<file path="src/rtl/uart_pkg.sv">
// Shared definitions for the UART receiver and transmitter: frame size,
// default bit period and receiver state encoding.
package uart_pkg;

    localparam int DEFAULT_CLKS_PER_BIT = 434;
    localparam int DATA_BITS            = 8;

    typedef logic [2:0] state_t;

    localparam state_t ST_IDLE    = 3'd0;
    localparam state_t ST_START   = 3'd1;
    localparam state_t ST_DATA    = 3'd2;
    localparam state_t ST_STOP    = 3'd3;
    localparam state_t ST_CLEANUP = 3'd4;

endpackage

</file>
<file path="src/rtl/uart_receiver_sync_2ff.sv">
// Generic two-flop synchronizer for a single asynchronous bit; both flops
// load RESET_VAL on reset.
module sync_2ff #(
    parameter logic RESET_VAL = 1'b1
) (
    input  logic CLOCK,
    input  logic RESET,
    input  logic D,
    output logic Q
);

    logic sync_p0;
    logic sync_p1;

    always_ff @(posedge CLOCK) begin
        if (RESET) begin
            sync_p0 <= RESET_VAL;
            sync_p1 <= RESET_VAL;
        end else begin
            sync_p0 <= D;
            sync_p1 <= sync_p0;
        end
    end

    assign Q = sync_p1;

endmodule

</file>
<file path="src/rtl/uart_receiver.sv">
// 8N1 UART receiver: mid-bit sampling of a synchronized serial line, one-cycle
// valid pulse per good byte and one-cycle error pulse per bad stop bit.
module uart_receiver
    import uart_pkg::*;
#(
    parameter int CLKS_PER_BIT = DEFAULT_CLKS_PER_BIT
) (
    input  logic                 CLOCK,
    input  logic                 RESET,
    input  logic                 RX_SERIAL,
    output logic [DATA_BITS-1:0] O_RX_BYTE,
    output logic                 O_RX_DATA_VALID,
    output logic                 O_RX_FRAME_ERROR,
    output logic                 O_RX_BUSY
);

    localparam int HALF_BIT = CLKS_PER_BIT / 2;
    localparam int CNT_W    = $clog2(CLKS_PER_BIT);
    localparam int IDX_W    = $clog2(DATA_BITS);

    localparam logic [CNT_W-1:0] HALF_LAST = CNT_W'(HALF_BIT - 1);
    localparam logic [CNT_W-1:0] BIT_LAST  = CNT_W'(CLKS_PER_BIT - 1);
    localparam logic [IDX_W-1:0] IDX_LAST  = IDX_W'(DATA_BITS - 1);

    state_t               state;
    logic [CNT_W-1:0]     clk_cnt;
    logic [IDX_W-1:0]     bit_idx;
    logic [DATA_BITS-1:0] shift_reg;
    logic                 rx_s;
    logic [1:0]           flush;
    logic                 armed;

    sync_2ff #(
        .RESET_VAL(1'b1)
    ) u_rx_sync (
        .CLOCK(CLOCK),
        .RESET(RESET),
        .D    (RX_SERIAL),
        .Q    (rx_s)
    );

    // rx_s shows the synchronizer's reset value for two cycles; only a genuine
    // high seen after that arms start detection, so a line that is low across
    // a reset is not mistaken for a start bit.
    always_ff @(posedge CLOCK) begin
        if (RESET) begin
            state            <= ST_IDLE;
            clk_cnt          <= '0;
            bit_idx          <= '0;
            shift_reg        <= '0;
            flush            <= 2'b00;
            armed            <= 1'b0;
            O_RX_BYTE        <= '0;
            O_RX_DATA_VALID  <= 1'b0;
            O_RX_FRAME_ERROR <= 1'b0;
        end else begin
            O_RX_DATA_VALID  <= 1'b0;
            O_RX_FRAME_ERROR <= 1'b0;
            flush            <= {flush[0], 1'b1};
            if (rx_s && flush[1]) begin
                armed <= 1'b1;
            end

            case (state)
                ST_IDLE: begin
                    clk_cnt <= '0;
                    if (!rx_s && armed) begin
                        state <= ST_START;
                    end
                end
                ST_START: begin
                    if (clk_cnt == HALF_LAST) begin
                        clk_cnt <= '0;
                        bit_idx <= '0;
                        state   <= rx_s ? ST_IDLE : ST_DATA;
                    end else begin
                        clk_cnt <= clk_cnt + 1'b1;
                    end
                end
                ST_DATA: begin
                    if (clk_cnt == BIT_LAST) begin
                        clk_cnt            <= '0;
                        shift_reg[bit_idx] <= rx_s;
                        if (bit_idx == IDX_LAST) begin
                            state <= ST_STOP;
                        end else begin
                            bit_idx <= bit_idx + 1'b1;
                        end
                    end else begin
                        clk_cnt <= clk_cnt + 1'b1;
                    end
                end
                ST_STOP: begin
                    if (clk_cnt == BIT_LAST) begin
                        clk_cnt <= '0;
                        state   <= ST_CLEANUP;
                        if (rx_s) begin
                            O_RX_BYTE       <= shift_reg;
                            O_RX_DATA_VALID <= 1'b1;
                        end else begin
                            O_RX_FRAME_ERROR <= 1'b1;
                        end
                    end else begin
                        clk_cnt <= clk_cnt + 1'b1;
                    end
                end
                ST_CLEANUP: begin
                    // Hold here while the line stays low so a break cannot retrigger.
                    clk_cnt <= '0;
                    if (rx_s) begin
                        state <= ST_IDLE;
                    end
                end
                default: begin
                    clk_cnt <= '0;
                    state   <= ST_IDLE;
                end
            endcase
        end
    end

    assign O_RX_BUSY = (state != ST_IDLE);

endmodule

</file>
<file path="config.mk">
export PLATFORM = asap7
export DESIGN_NAME = uart_receiver
export DESIGN_NICKNAME = d
export VERILOG_FILES = /design/src/rtl/uart_pkg.sv /design/src/rtl/uart_receiver_sync_2ff.sv /design/src/rtl/uart_receiver.sv
export SDC_FILE = /design/constraint.sdc
export NUM_CORES = 1
export LEC_CHECK = 0
export BUFFER_PORTS_ARGS = -buffer_cell BUFx2_ASAP7_75t_R
export CAP_MARGIN = 20
export CELL_PAD_IN_SITES_DETAIL_PLACEMENT = 1
export CELL_PAD_IN_SITES_GLOBAL_PLACEMENT = 1
export CORE_ASPECT_RATIO = 1.25
export CORE_UTILIZATION = 48
export CORNER = BC
export CTS_CLUSTER_SIZE = 20
export DETAILED_ROUTE_END_ITERATION = 16
export PLACE_DENSITY = 0.79
export SLEW_MARGIN = 15
export SYNTH_ARGS = -nofsm -noshare
export SYNTH_HDL_FRONTEND = slang
export SYNTH_SLANG_ARGS = --single-unit
</file>
<file path="constraint.sdc">
# times in ps, capacitances in fF
create_clock -name CLOCK -period 310 [get_ports CLOCK]
set_clock_uncertainty 15 [all_clocks]
set_input_delay 15.5 -clock CLOCK [delete_from_list [all_inputs] [get_ports CLOCK]]
set_output_delay 15.5 -clock CLOCK [all_outputs]
set_load 1 [all_outputs]
</file>
==> results of run 1 <==
[power groups by stage]
| stage | Sequential (mW) | Combinational (mW) | Clock (mW) |
|---|---|---|---|
| global route | 0.208 | 0.125 | 0.166 |
| global placement | 0.214 | 0.116 | 0 |
| finish | 0.207 | 0.119 | 0.159 |
| detailed placement | 0.215 | 0.117 | 0 |
| CTS | 0.207 | 0.120 | 0.161 |
| floorplan | 0.210 | 0.113 | 0 |
[repair_timing]
item,4_1_cts,5_1_grt
hold buffers,5,0
setup buffers,0,0
endpoints found under the hold margin,10,0
endpoints found under the setup margin,0,0
resized for setup,0,0
[synth_stat cells (3+ instances only)]
library cell / instances / share of area
NAND2x1: 22 / 0.071
AND3x1: 10 / 0.032
INVx1: 30 / 0.049
AND2x2: 6 / 0.019
AND4x1: 9 / 0.034
NOR2x1: 12 / 0.039
NAND3x1: 4 / 0.024
OR5x1: 3 / 0.013
OR2x2: 4 / 0.013
BUFx2: 8 / 0.022
DFFHQNx1: 38 / 0.41
OAI21x1: 4 / 0.017
OA21x2: 5 / 0.019
AOI211x1: 3 / 0.019
OR3x1: 9 / 0.029
AO21x1: 10 / 0.032
OR4x1: 3 / 0.011
OA211x2: 14 / 0.061
AOI21x1: 4 / 0.017
[area by class of cell]
| cell class | instances | area share |
|---|---|---|
| clock buffer | 8 | 0.0384 |
| inverter | 30 | 0.0437 |
| multi-input combinational | 129 | 0.447 |
| sequential | 38 | 0.369 |
| tap | 60 | 0.0583 |
| timing repair buffer | 18 | 0.0437 |
[final timing paths]
check / endpoint / slack, ps / from / cells past startpoint
setup reg to reg: O_RX_BYTE[7] / 47 / clk_cnt[0] / 5
hold / removal: state[0] / 1 / RESET / 4
setup / recovery: O_RX_BYTE[7] / 47 / clk_cnt[0] / 5
hold reg to reg: u_rx_sync.Q / 17 / u_rx_sync.sync_p0 / 1
[worst max-delay path: cells and delay by family (launching register included)]
kind	cells	cell delay [ps]
AO/OA/AOI/OAI	1	22
AND/OR/NAND/NOR	4	152
flip-flops	1	59
[metrics by stage]
step	worst slack [ps]	cell area, sq um
final	47.0	30.0
after global routing	42.4	30.0
after detailed placement	49.2	28.5
after global placement	55.0	28.5
after floorplan	82.4	26.9
after CTS	49.8	30.0
[metal layers]
| metal | wire [microns] | GRT usage | share of wire | vias to the layer above |
|---|---|---|---|---|
| M1 | - | - | - | 733 |
| M2 | 172 | 0.124 | 0.36 | 979 |
| M3 | 276 | 0.164 | 0.58 | 35 |
| M4 | 22 | 0.0213 | 0.046 | 11 |
| M5 | 9 | 0.0196 | 0.019 | 0 |
| M6 | 0 | 0 | 0 | 0 |
| M7 | 0 | 0 | 0 | - |
[cells by family after synthesis]
family | count (synthesis) | share of synthesized area
buffers and inverters | 41 | 0.0910
flip-flops | 38 | 0.411
AO/OA/AOI/OAI | 43 | 0.188
AND/OR/NAND/NOR | 84 | 0.297
XOR/XNOR | 2 | 0.0119
==> metrics.md, run 1 <==
| Metric | Value |
|---|---|
| Status | `finished, final reports clean` |
| FFs w/ async S/R, synth | `0` |
| Area of the multi-input gates | `13.4 sq um` |
| Placer congestion estimate | `0.500` |
| Worst-Skew Late Latency | `39 ps` |
| Final setup viols | `0` |
| DRT Pass-1 Iters | `2` |
| Num rows | `30` |
| Comb pwr share | `0.245` |
| GRT Overall Usage | `0.0688` |
| First-pass GRT wire length | `801 microns` |
| # fillers | `405` |
| Synth Instances | `208` |
| Min Clock Period, post-route | `263 ps` |
| Max FFs per register | `9` |
| Worst Path Required | `326 ps` |
| CP arrival | `279 ps` |
| Sequential-to-total area share from yosys stat | `0.411` |
| Area delta synth->final | `11.4%` |
| Die H | `10.4 microns` |
| H-tree Lvls | `2` |
| Global route total overflow | `0` |
| CP cell instances | `OR2x2 -> OR5x1 -> OR4x1 -> NAND2x1 -> OA211x2` |
| Syn_area_per_cell | `0.129 sq um` |
| Final Hold Vio Count | `0` |
| Hold/Removal Path Class | `input port to flop` |
| Seq pwr share | `0.427` |
| Chip Width | `8.70 microns` |
| Fmax | `3800 MHz` |
| Placed instance count | `270` |
| Final Slew Violations | `0` |
| Tcrit/Tclk final | `0.848` |
| Switching power total | `0.146 mW` |
| CP startpoint kind | `flop` |
| Slowest cell on crit path | `OR4x1` |
| Crit path kind | `flop to flop` |
| Final core area utilization | `0.558` |
| Crit end category | `flop` |
| Critical path peak fanout | `16` |
| NumNets Final | `225` |
| Post-DRT Antenna Nets | `0` |
| TNS Setup | `0 ps` |
| Power Density | `16,200 nW/um^2` |
| Synth Register Bits | `38` |
| Port-buffer cells | `13` |
| Core box area | `53.8 sq um` |
| Vias in the first global route | `1,774` |
| Hold_ws | `1.38 ps` |
| Primary FF master, synth | `DFFHQNx1` |
| Drt via density | `6.21` |
| Routed wire per std cell | `1.70 microns` |
| Final wirelength | `480 microns` |
| CTS Buf Count | `5` |
| CTS root buf | `BUFx2` |
| Die area | `90.2 sq um` |
| CTS max path bufs | `2` |
| Commonest non-fill, non-tap cell in the layout | `DFFHQNx1` |
| Max Cap Viol | `0` |
| Synth Net Count | `211` |
| Num Clock Sinks | `38` |
| Tot Pwr | `0.486 mW` |
| CTS tree | `done` |
| Ant. Diodes | `0` |
| Worst vdd ir | `3.65 mV` |
| Slew of the pin with the lowest slew margin | `101 ps` |
| Register area | `11.1 sq um` |
| Starting Density | `0.501` |
| Drt drc | `0` |
| Dpl hpwl | `358 microns` |
| RSZ-0062 raised after global routing | `false` |
| Non-Filler Instances | `283` |
| Delay of the slowest cell on the worst path | `64 ps` |
| Rel. slew slack | `0.684` |
| Internal | `0.340 mW` |
| Most frequent cells in the layout | `DFFHQNx1 (38), INVx1 (30), BUFx2 (23), NAND2x1 (22), OA211x2 (14)` |
| Yosys warnings | `1` |
| Initial DRC Count | `28` |
| Yosys cell types | `28` |
| Worst-path clk slew | `27 ps` |
| Ports | `14` |
| Vias | `1,758` |
| Leakage dissipation | `18.0 nW` |
| Largest net degree at the start of global routing | `19` |
| Sw Share | `0.300` |
| Share of cells above drive strength 1 | `0.265` |
| Clock power frac | `0.328` |
| Synth Cell Area | `26.9 sq um` |
No activity file was read; power rests on OpenSTA's default activity.
==> run 2: changes to the inputs <==
--- a/config.mk
+++ b/config.mk
@@ -10,11 +10,11 @@
 export CELL_PAD_IN_SITES_DETAIL_PLACEMENT = 1
 export CELL_PAD_IN_SITES_GLOBAL_PLACEMENT = 1
 export CORE_ASPECT_RATIO = 1.25
-export CORE_UTILIZATION = 48
+export CORE_UTILIZATION = 43
 export CORNER = BC
 export CTS_CLUSTER_SIZE = 20
 export DETAILED_ROUTE_END_ITERATION = 16
-export PLACE_DENSITY = 0.79
+export PLACE_DENSITY = 0.75
 export SLEW_MARGIN = 15
 export SYNTH_ARGS = -nofsm -noshare
 export SYNTH_HDL_FRONTEND = slang
==> constraint.sdc (replaced) <==
# times in ps, capacitances in fF
create_clock -name CLOCK -period 229 [get_ports CLOCK]
set_clock_uncertainty 15 [all_clocks]
set_input_delay 11.45 -clock CLOCK [delete_from_list [all_inputs] [get_ports CLOCK]]
set_output_delay 11.45 -clock CLOCK [all_outputs]
set_load 1 [all_outputs]
==> run 2 against run 1 <==
Net effect:
- setup slack got worse by 41 ps
- sequential power increased by 33%
- sequential share of layout area decreased by 1.4 points
- cell count increased by 5.7%
- critical path type unchanged
- clock-buffer cell count unchanged
==> metrics.md, run 2 (synthesis gave the netlist of run 1 again) <==
| Metric | Value |
|---|---|
| Status | `finished, final reports clean` |
| Seq pwr share | `0.414 (-0.013)` |
| CP cell instances | `BUFx3 -> NOR2x1 -> AND5x1 -> AND4x1 -> AO21x1 -> OA211x2` |
| CTS resizes | `0 (unchanged)` |
| Buf+Inv Stages, Crit Path | `1 (+1)` |
| Drt via density | `6.10 (-1.8%)` |
| Drt drc | `0 (unchanged)` |
| Critical path peak fanout | `8 (-8)` |
| Delay of the slowest cell on the worst path | `50 ps (-13 ps)` |
| Setup bufs post-CTS | `0 (unchanged)` |
| Internal | `0.467 mW (+37%)` |
| Area delta synth->final | `15.7%` |
| Largest net degree at the start of global routing | `18 (-1)` |
| Design Area, Final | `31.2 sq um (+3.8%)` |
| Worst Path Required | `246 ps (-81 ps)` |
| Final core area utilization | `0.514 (-0.0440)` |
| Sw Share | `0.299 (-0.00134)` |
| Leakage dissipation | `19.6 nW (+8.4%)` |
| DRT Pass-1 Iters | `4 (+2)` |
| GRT Overall Usage | `0.0615 (-0.00729)` |
| H-tree Lvls | `2 (unchanged)` |
| Tot Pwr | `0.666 mW (+37%)` |
| Share of cells above drive strength 1 | `0.302 (+0.0376)` |
| TNS Setup | `0 ps (unchanged)` |
| Commonest non-fill, non-tap cell in the layout | `DFFHQNx1` |
| RSZ-0062 raised after global routing | `false` |
| Initial DRC Count | `22 (-21%)` |
| Vias in the first global route | `1,797 (+1.3%)` |
| Worst-Skew Late Latency | `40 ps (about the same)` |
| Final Hold Vio Count | `0 (unchanged)` |
| Placed instance count | `285 (+5.6%)` |
| Power Density | `21,400 nW/um^2 (+32%)` |
| Max Cap Viol | `0 (unchanged)` |
| Final setup viols | `0 (unchanged)` |
| NumNets Final | `237 (+5.3%)` |
| Final wirelength | `462 microns (-3.8%)` |
| Crit end category | `flop` |
| CP startpoint kind | `flop` |
| Post-DRT Antenna Nets | `0 (unchanged)` |
| Num Clock Sinks | `38 (unchanged)` |
| First-pass GRT wire length | `775 microns (-3.2%)` |
| CTS max path bufs | `2 (unchanged)` |
| Slew of the pin with the lowest slew margin | `58.0 ps (-43.1 ps)` |
| Global route total overflow | `0 (unchanged)` |
| Routed wire per std cell | `1.55 microns (-8.9%)` |
| Placer congestion estimate | `0.492 (-1.6%)` |
| Final Slew Violations | `0 (unchanged)` |
| Chip Width | `9.08 microns (+4.4%)` |
| Min Clock Period, post-route | `223 ps (-39.5 ps)` |
| Rel. slew slack | `0.819 (+0.135)` |
| Die area | `98.5 sq um (+9.1%)` |
| Ports | `14 (unchanged)` |
| CTS root buf | `BUFx2` |
| Worst-path clk slew | `29 ps (about the same)` |
| Comb pwr share | `0.259 (+0.014)` |
| Clock power frac | `0.327 (about the same)` |
| Dpl hpwl | `337 microns (-5.8%)` |
| Die H | `10.8 microns (+4.6%)` |
| Starting Density | `0.444 (-0.0566)` |
| Hold/Removal Path Class | `input port to flop` |
| Final worst setup slack | `5.55 ps (-41.5 ps)` |
| Tcrit/Tclk final | `0.976 (+0.128)` |
| Max FFs per register | `9 (unchanged)` |
| Dpl cell area | `29.6 sq um (+3.8%)` |
| Non-Filler Instances | `299 (+5.7%)` |
| Most frequent cells in the layout | `DFFHQNx1 (38), INVx1 (30), BUFx2 (24), NAND2x1 (22), OA211x2 (14)` |
| Ant. Diodes | `0 (unchanged)` |
| DP Worst Slack | `6.56 ps (-42.7 ps)` |
| Core box area | `60.7 sq um (+13%)` |
| Slowest cell on crit path | `DFFHQNx1` |
| Vias | `1,824 (+3.8%)` |
| CTS Buf Count | `5 (unchanged)` |
| CTS tree | `done` |
| Fmax | `4480 MHz (+18%)` |
| Switching power total | `0.199 mW (+36%)` |
| Num rows | `32 (+6.7%)` |
| Port-buffer cells | `13 (unchanged)` |
| Cell family with most CP delay | `simple AND/OR/NAND/NOR gates` |
| Hold_buf cts | `6 (+1)` |
| Crit path kind | `flop to flop` |
| CP arrival | `240 ps (-39 ps)` |
| Hold_ws | `2.96 ps (+1.58 ps)` |
| Worst vdd ir | `4.89 mV (+34%)` |
==> run 2: worst paths after layout <==
path	start	end	slack (ps)	depth (start not counted)
worst max-delay path	clk_cnt[8]	shift_reg[3]	6	6
worst min-delay path	RX_SERIAL	u_rx_sync.sync_p0	3	5
worst max register to register	clk_cnt[8]	shift_reg[3]	6	6
worst min register to register	u_rx_sync.sync_p0	u_rx_sync.Q	16	1
==> run 2: power by group through the flow <==
stage | Clock (mW) | Combinational [mW] | Sequential, mW
finish | 0.217 | 0.172 | 0.276
floorplan | 0 | 0.153 | 0.284
CTS | 0.220 | 0.174 | 0.276
detailed placement | 0 | 0.171 | 0.286
global route | 0.228 | 0.181 | 0.277
global placement | 0 | 0.171 | 0.286
==> run 2: worst reg2reg max path, stage delays in order, from the launching register on <==
cell      delay [ps]
DFFHQNx1          50
BUFx3             21
NOR2x1             8
AND5x1            35
AND4x1            46
AO21x1            21
OA211x2           19
==> run 2: layout make-up <==
type / count / area (sq um)
fill: 421 / 29.5
multi-input combinational: 129 / 13.4
sequential: 38 / 11.1
timing repair buffer: 30 / 2.35
tap: 64 / 1.87
inverter: 30 / 1.31
clock buffer: 8 / 1.15
==> run 2: metal layers <==
metal | track usage | wire length, microns | up-vias
M4 | 0.0199 | 24 | 10
M2 | 0.114 | 173 | 1000
M1 | - | - | 757
M5 | 0.0164 | 8 | 0
M6 | 0 | 0 | 0
M7 | 0 | 0 | -
M3 | 0.144 | 255 | 57
==> run 3: changes to the inputs <==
--- a/config.mk
+++ b/config.mk
@@ -7,14 +7,13 @@
 export LEC_CHECK = 0
 export BUFFER_PORTS_ARGS = -buffer_cell BUFx2_ASAP7_75t_R
 export CAP_MARGIN = 20
-export CELL_PAD_IN_SITES_DETAIL_PLACEMENT = 1
-export CELL_PAD_IN_SITES_GLOBAL_PLACEMENT = 1
 export CORE_ASPECT_RATIO = 1.25
-export CORE_UTILIZATION = 43
+export CORE_UTILIZATION = 52
 export CORNER = BC
 export CTS_CLUSTER_SIZE = 20
 export DETAILED_ROUTE_END_ITERATION = 16
-export PLACE_DENSITY = 0.75
+export MAX_ROUTING_LAYER = M5
+export PLACE_DENSITY = 0.73
 export SLEW_MARGIN = 15
 export SYNTH_ARGS = -nofsm -noshare
 export SYNTH_HDL_FRONTEND = slang
==> run 3 against run 2 <==
Net effect:
- sequential power is essentially flat
- utilization up 11 points
- first-iteration DRC count increased by 14%
- non-clock buffer count up 2
- sequential share of layout area is 0.29 points higher
- critical path type unchanged
- largest cell class unchanged
- largest power group unchanged
- highest routed layer unchanged
==> metrics.md, run 3 (synthesis gave the netlist of run 1 again) <==
| Metric | Value |
|---|---|
| CP startpoint kind | `flop` |
| Final Hold Vio Count | `0 (unchanged)` |
| CTS Buf Count | `5 (unchanged)` |
| Buf+Inv Stages, Crit Path | `1 (unchanged)` |
| Non-Filler Instances | `295 (-1.3%)` |
| H-tree Lvls | `2 (unchanged)` |
| Routed wire per std cell | `1.41 microns (-8.5%)` |
| Design Area, Final | `30.9 sq um (-0.80%)` |
| CP arrival | `231 ps (-10 ps)` |
| Num Clock Sinks | `38 (unchanged)` |
| Vias in the first global route | `1,725 (-4.0%)` |
| Crit end category | `flop` |
| Initial DRC Count | `25 (+14%)` |
| TNS Setup | `0 ps (unchanged)` |
| Min Clock Period, post-route | `214 ps (-9.22 ps)` |
| Drt via density | `6.11 (about the same)` |
| RSZ-0062 raised after global routing | `false` |
| Area delta synth->final | `14.8%` |
| Crit path kind | `flop to flop` |
| Hold path startpoint | `RX_SERIAL` |
| Final Slew Violations | `0 (unchanged)` |
| Die H | `10.0 microns (-7.4%)` |
| RR Startpoint | `clk_cnt[8]` |
| Num rows | `29 (-9.4%)` |
| Hold/Removal Path Class | `input port to flop` |
| Status | `finished, final reports clean` |
| Final setup viols | `0 (unchanged)` |
| CP cell instances | `OR2x2 -> OR5x1 -> OR4x1 -> BUFx3 -> NAND2x1 -> OA211x2` |
| Ant. Diodes | `0 (unchanged)` |
| Final worst setup slack | `14.8 ps (+9.22 ps)` |
| Placed instance count | `281 (-1.4%)` |
| Global route total overflow | `0 (unchanged)` |
| Dpl hpwl | `308 microns (-8.8%)` |
| Fmax | `4670 MHz (+4.3%)` |
| Worst-path clk slew | `26 ps (-3 ps)` |
| Chip Width | `8.44 microns (-7.1%)` |
| Largest net degree at the start of global routing | `18 (unchanged)` |
| CTS max path bufs | `2 (unchanged)` |
| Commonest non-fill, non-tap cell in the layout | `DFFHQNx1` |
| First-pass GRT wire length | `722 microns (-6.8%)` |
| Worst Path Required | `245 ps (about the same)` |
| Delay of the slowest cell on the worst path | `50 ps (about the same)` |
| Starting Density | `0.540 (+0.0958)` |
| Hold_ws | `4.76 ps (+1.80 ps)` |
| Core box area | `49.9 sq um (-18%)` |
| Die area | `84.7 sq um (-14%)` |
| Tcrit/Tclk final | `0.936 (-0.0403)` |
| Drt drc | `0 (unchanged)` |
| Power Density | `20,300 nW/um^2 (-4.9%)` |
| Leakage dissipation | `19.5 nW (-0.24%)` |
| DRT Pass-1 Iters | `3 (-1)` |
| Post-DRT Antenna Nets | `0 (unchanged)` |
| Final core area utilization | `0.620 (+0.106)` |
| Slew of the pin with the lowest slew margin | `57.8 ps (-0.141 ps)` |
| Share of cells above drive strength 1 | `0.308 (+0.00589)` |
| Max FFs per register | `9 (unchanged)` |
| Max Cap Viol | `0 (unchanged)` |
| Placer congestion estimate | `0.533 (+8.4%)` |
| GRT Overall Usage | `0.0858 (+0.0242)` |
| NumNets Final | `239 (+0.84%)` |
| Tot Pwr | `0.628 mW (-5.6%)` |
| Dpl cell area | `29.6 sq um (unchanged)` |
| CTS tree | `done` |
| Critical path peak fanout | `16 (+8)` |
| Vias | `1,801 (-1.3%)` |
| Most frequent cells in the layout | `DFFHQNx1 (38), INVx1 (30), BUFx2 (24), NAND2x1 (22), OA211x2 (14)` |
| Ports | `14 (unchanged)` |
| Cell family with most CP delay | `simple AND/OR/NAND/NOR gates` |
| Port-buffer cells | `13 (unchanged)` |
| Worst-Skew Late Latency | `39 ps (about the same)` |
| CTS root buf | `BUFx2` |
| Final wirelength | `417 microns (-9.7%)` |
| Rel. slew slack | `0.819 (about the same)` |
| Setup bufs post-CTS | `0 (unchanged)` |
| Critical Path Source | `clk_cnt[8]` |
| DP Worst Slack | `13.9 ps (+7.35 ps)` |
| Slowest cell on crit path | `DFFHQNx1` |
| Worst vdd ir | `3.82 mV (-22%)` |
run 3: changes by cell type in the layout (fill, tap and decap cells not counted), sizes merged:
| cell | delta |
|---|---|
| BUF | +1 |
| INV | +1 |
run 3: area by class of cell:
cell class,instances,area (sq um)
clock buffer,7,0.831
clock inverter,1,0.0729
fill,268,19.0
inverter,30,1.31
multi-input combinational,129,13.4
sequential,38,11.1
tap,58,1.69
timing repair buffer,32,2.52
run 3: worst min-delay path: stages:
cell and delay, ps:
BUFx2 10, BUFx2 12, BUFx2 12, OR2x2 14, BUFx2 13
run 3: path summary, 6_finish.rpt:
kind                            slack [ps]                 to  cells after the start
worst min-delay path                     5  u_rx_sync.sync_p0                      5
worst min register to register          18        u_rx_sync.Q                      1
worst max-delay path                    15       O_RX_BYTE[5]                      6
worst max register to register          15       O_RX_BYTE[5]                      6
run 3: what timing repair did:
item	in CTS	in global routing
gates resized for setup	0	0
hold buffers	6	0
hold endpoints to repair	11	0
run 3: routing by layer:
metal	global-route usage	vias to the layer above	routed length [microns]
M1	-	761	-
M2	0.137	970	167
M3	0.141	58	218
M4	0.0217	12	22
M5	0.0179	0	8
M6	-	0	0
M7	-	-	0
run 3: report_power, final:
group          internal (mW)  total, mW  switching [mW]
Clock                 0.0910      0.178          0.0866
Combinational         0.0774      0.175          0.0976
Sequential             0.263      0.275          0.0123
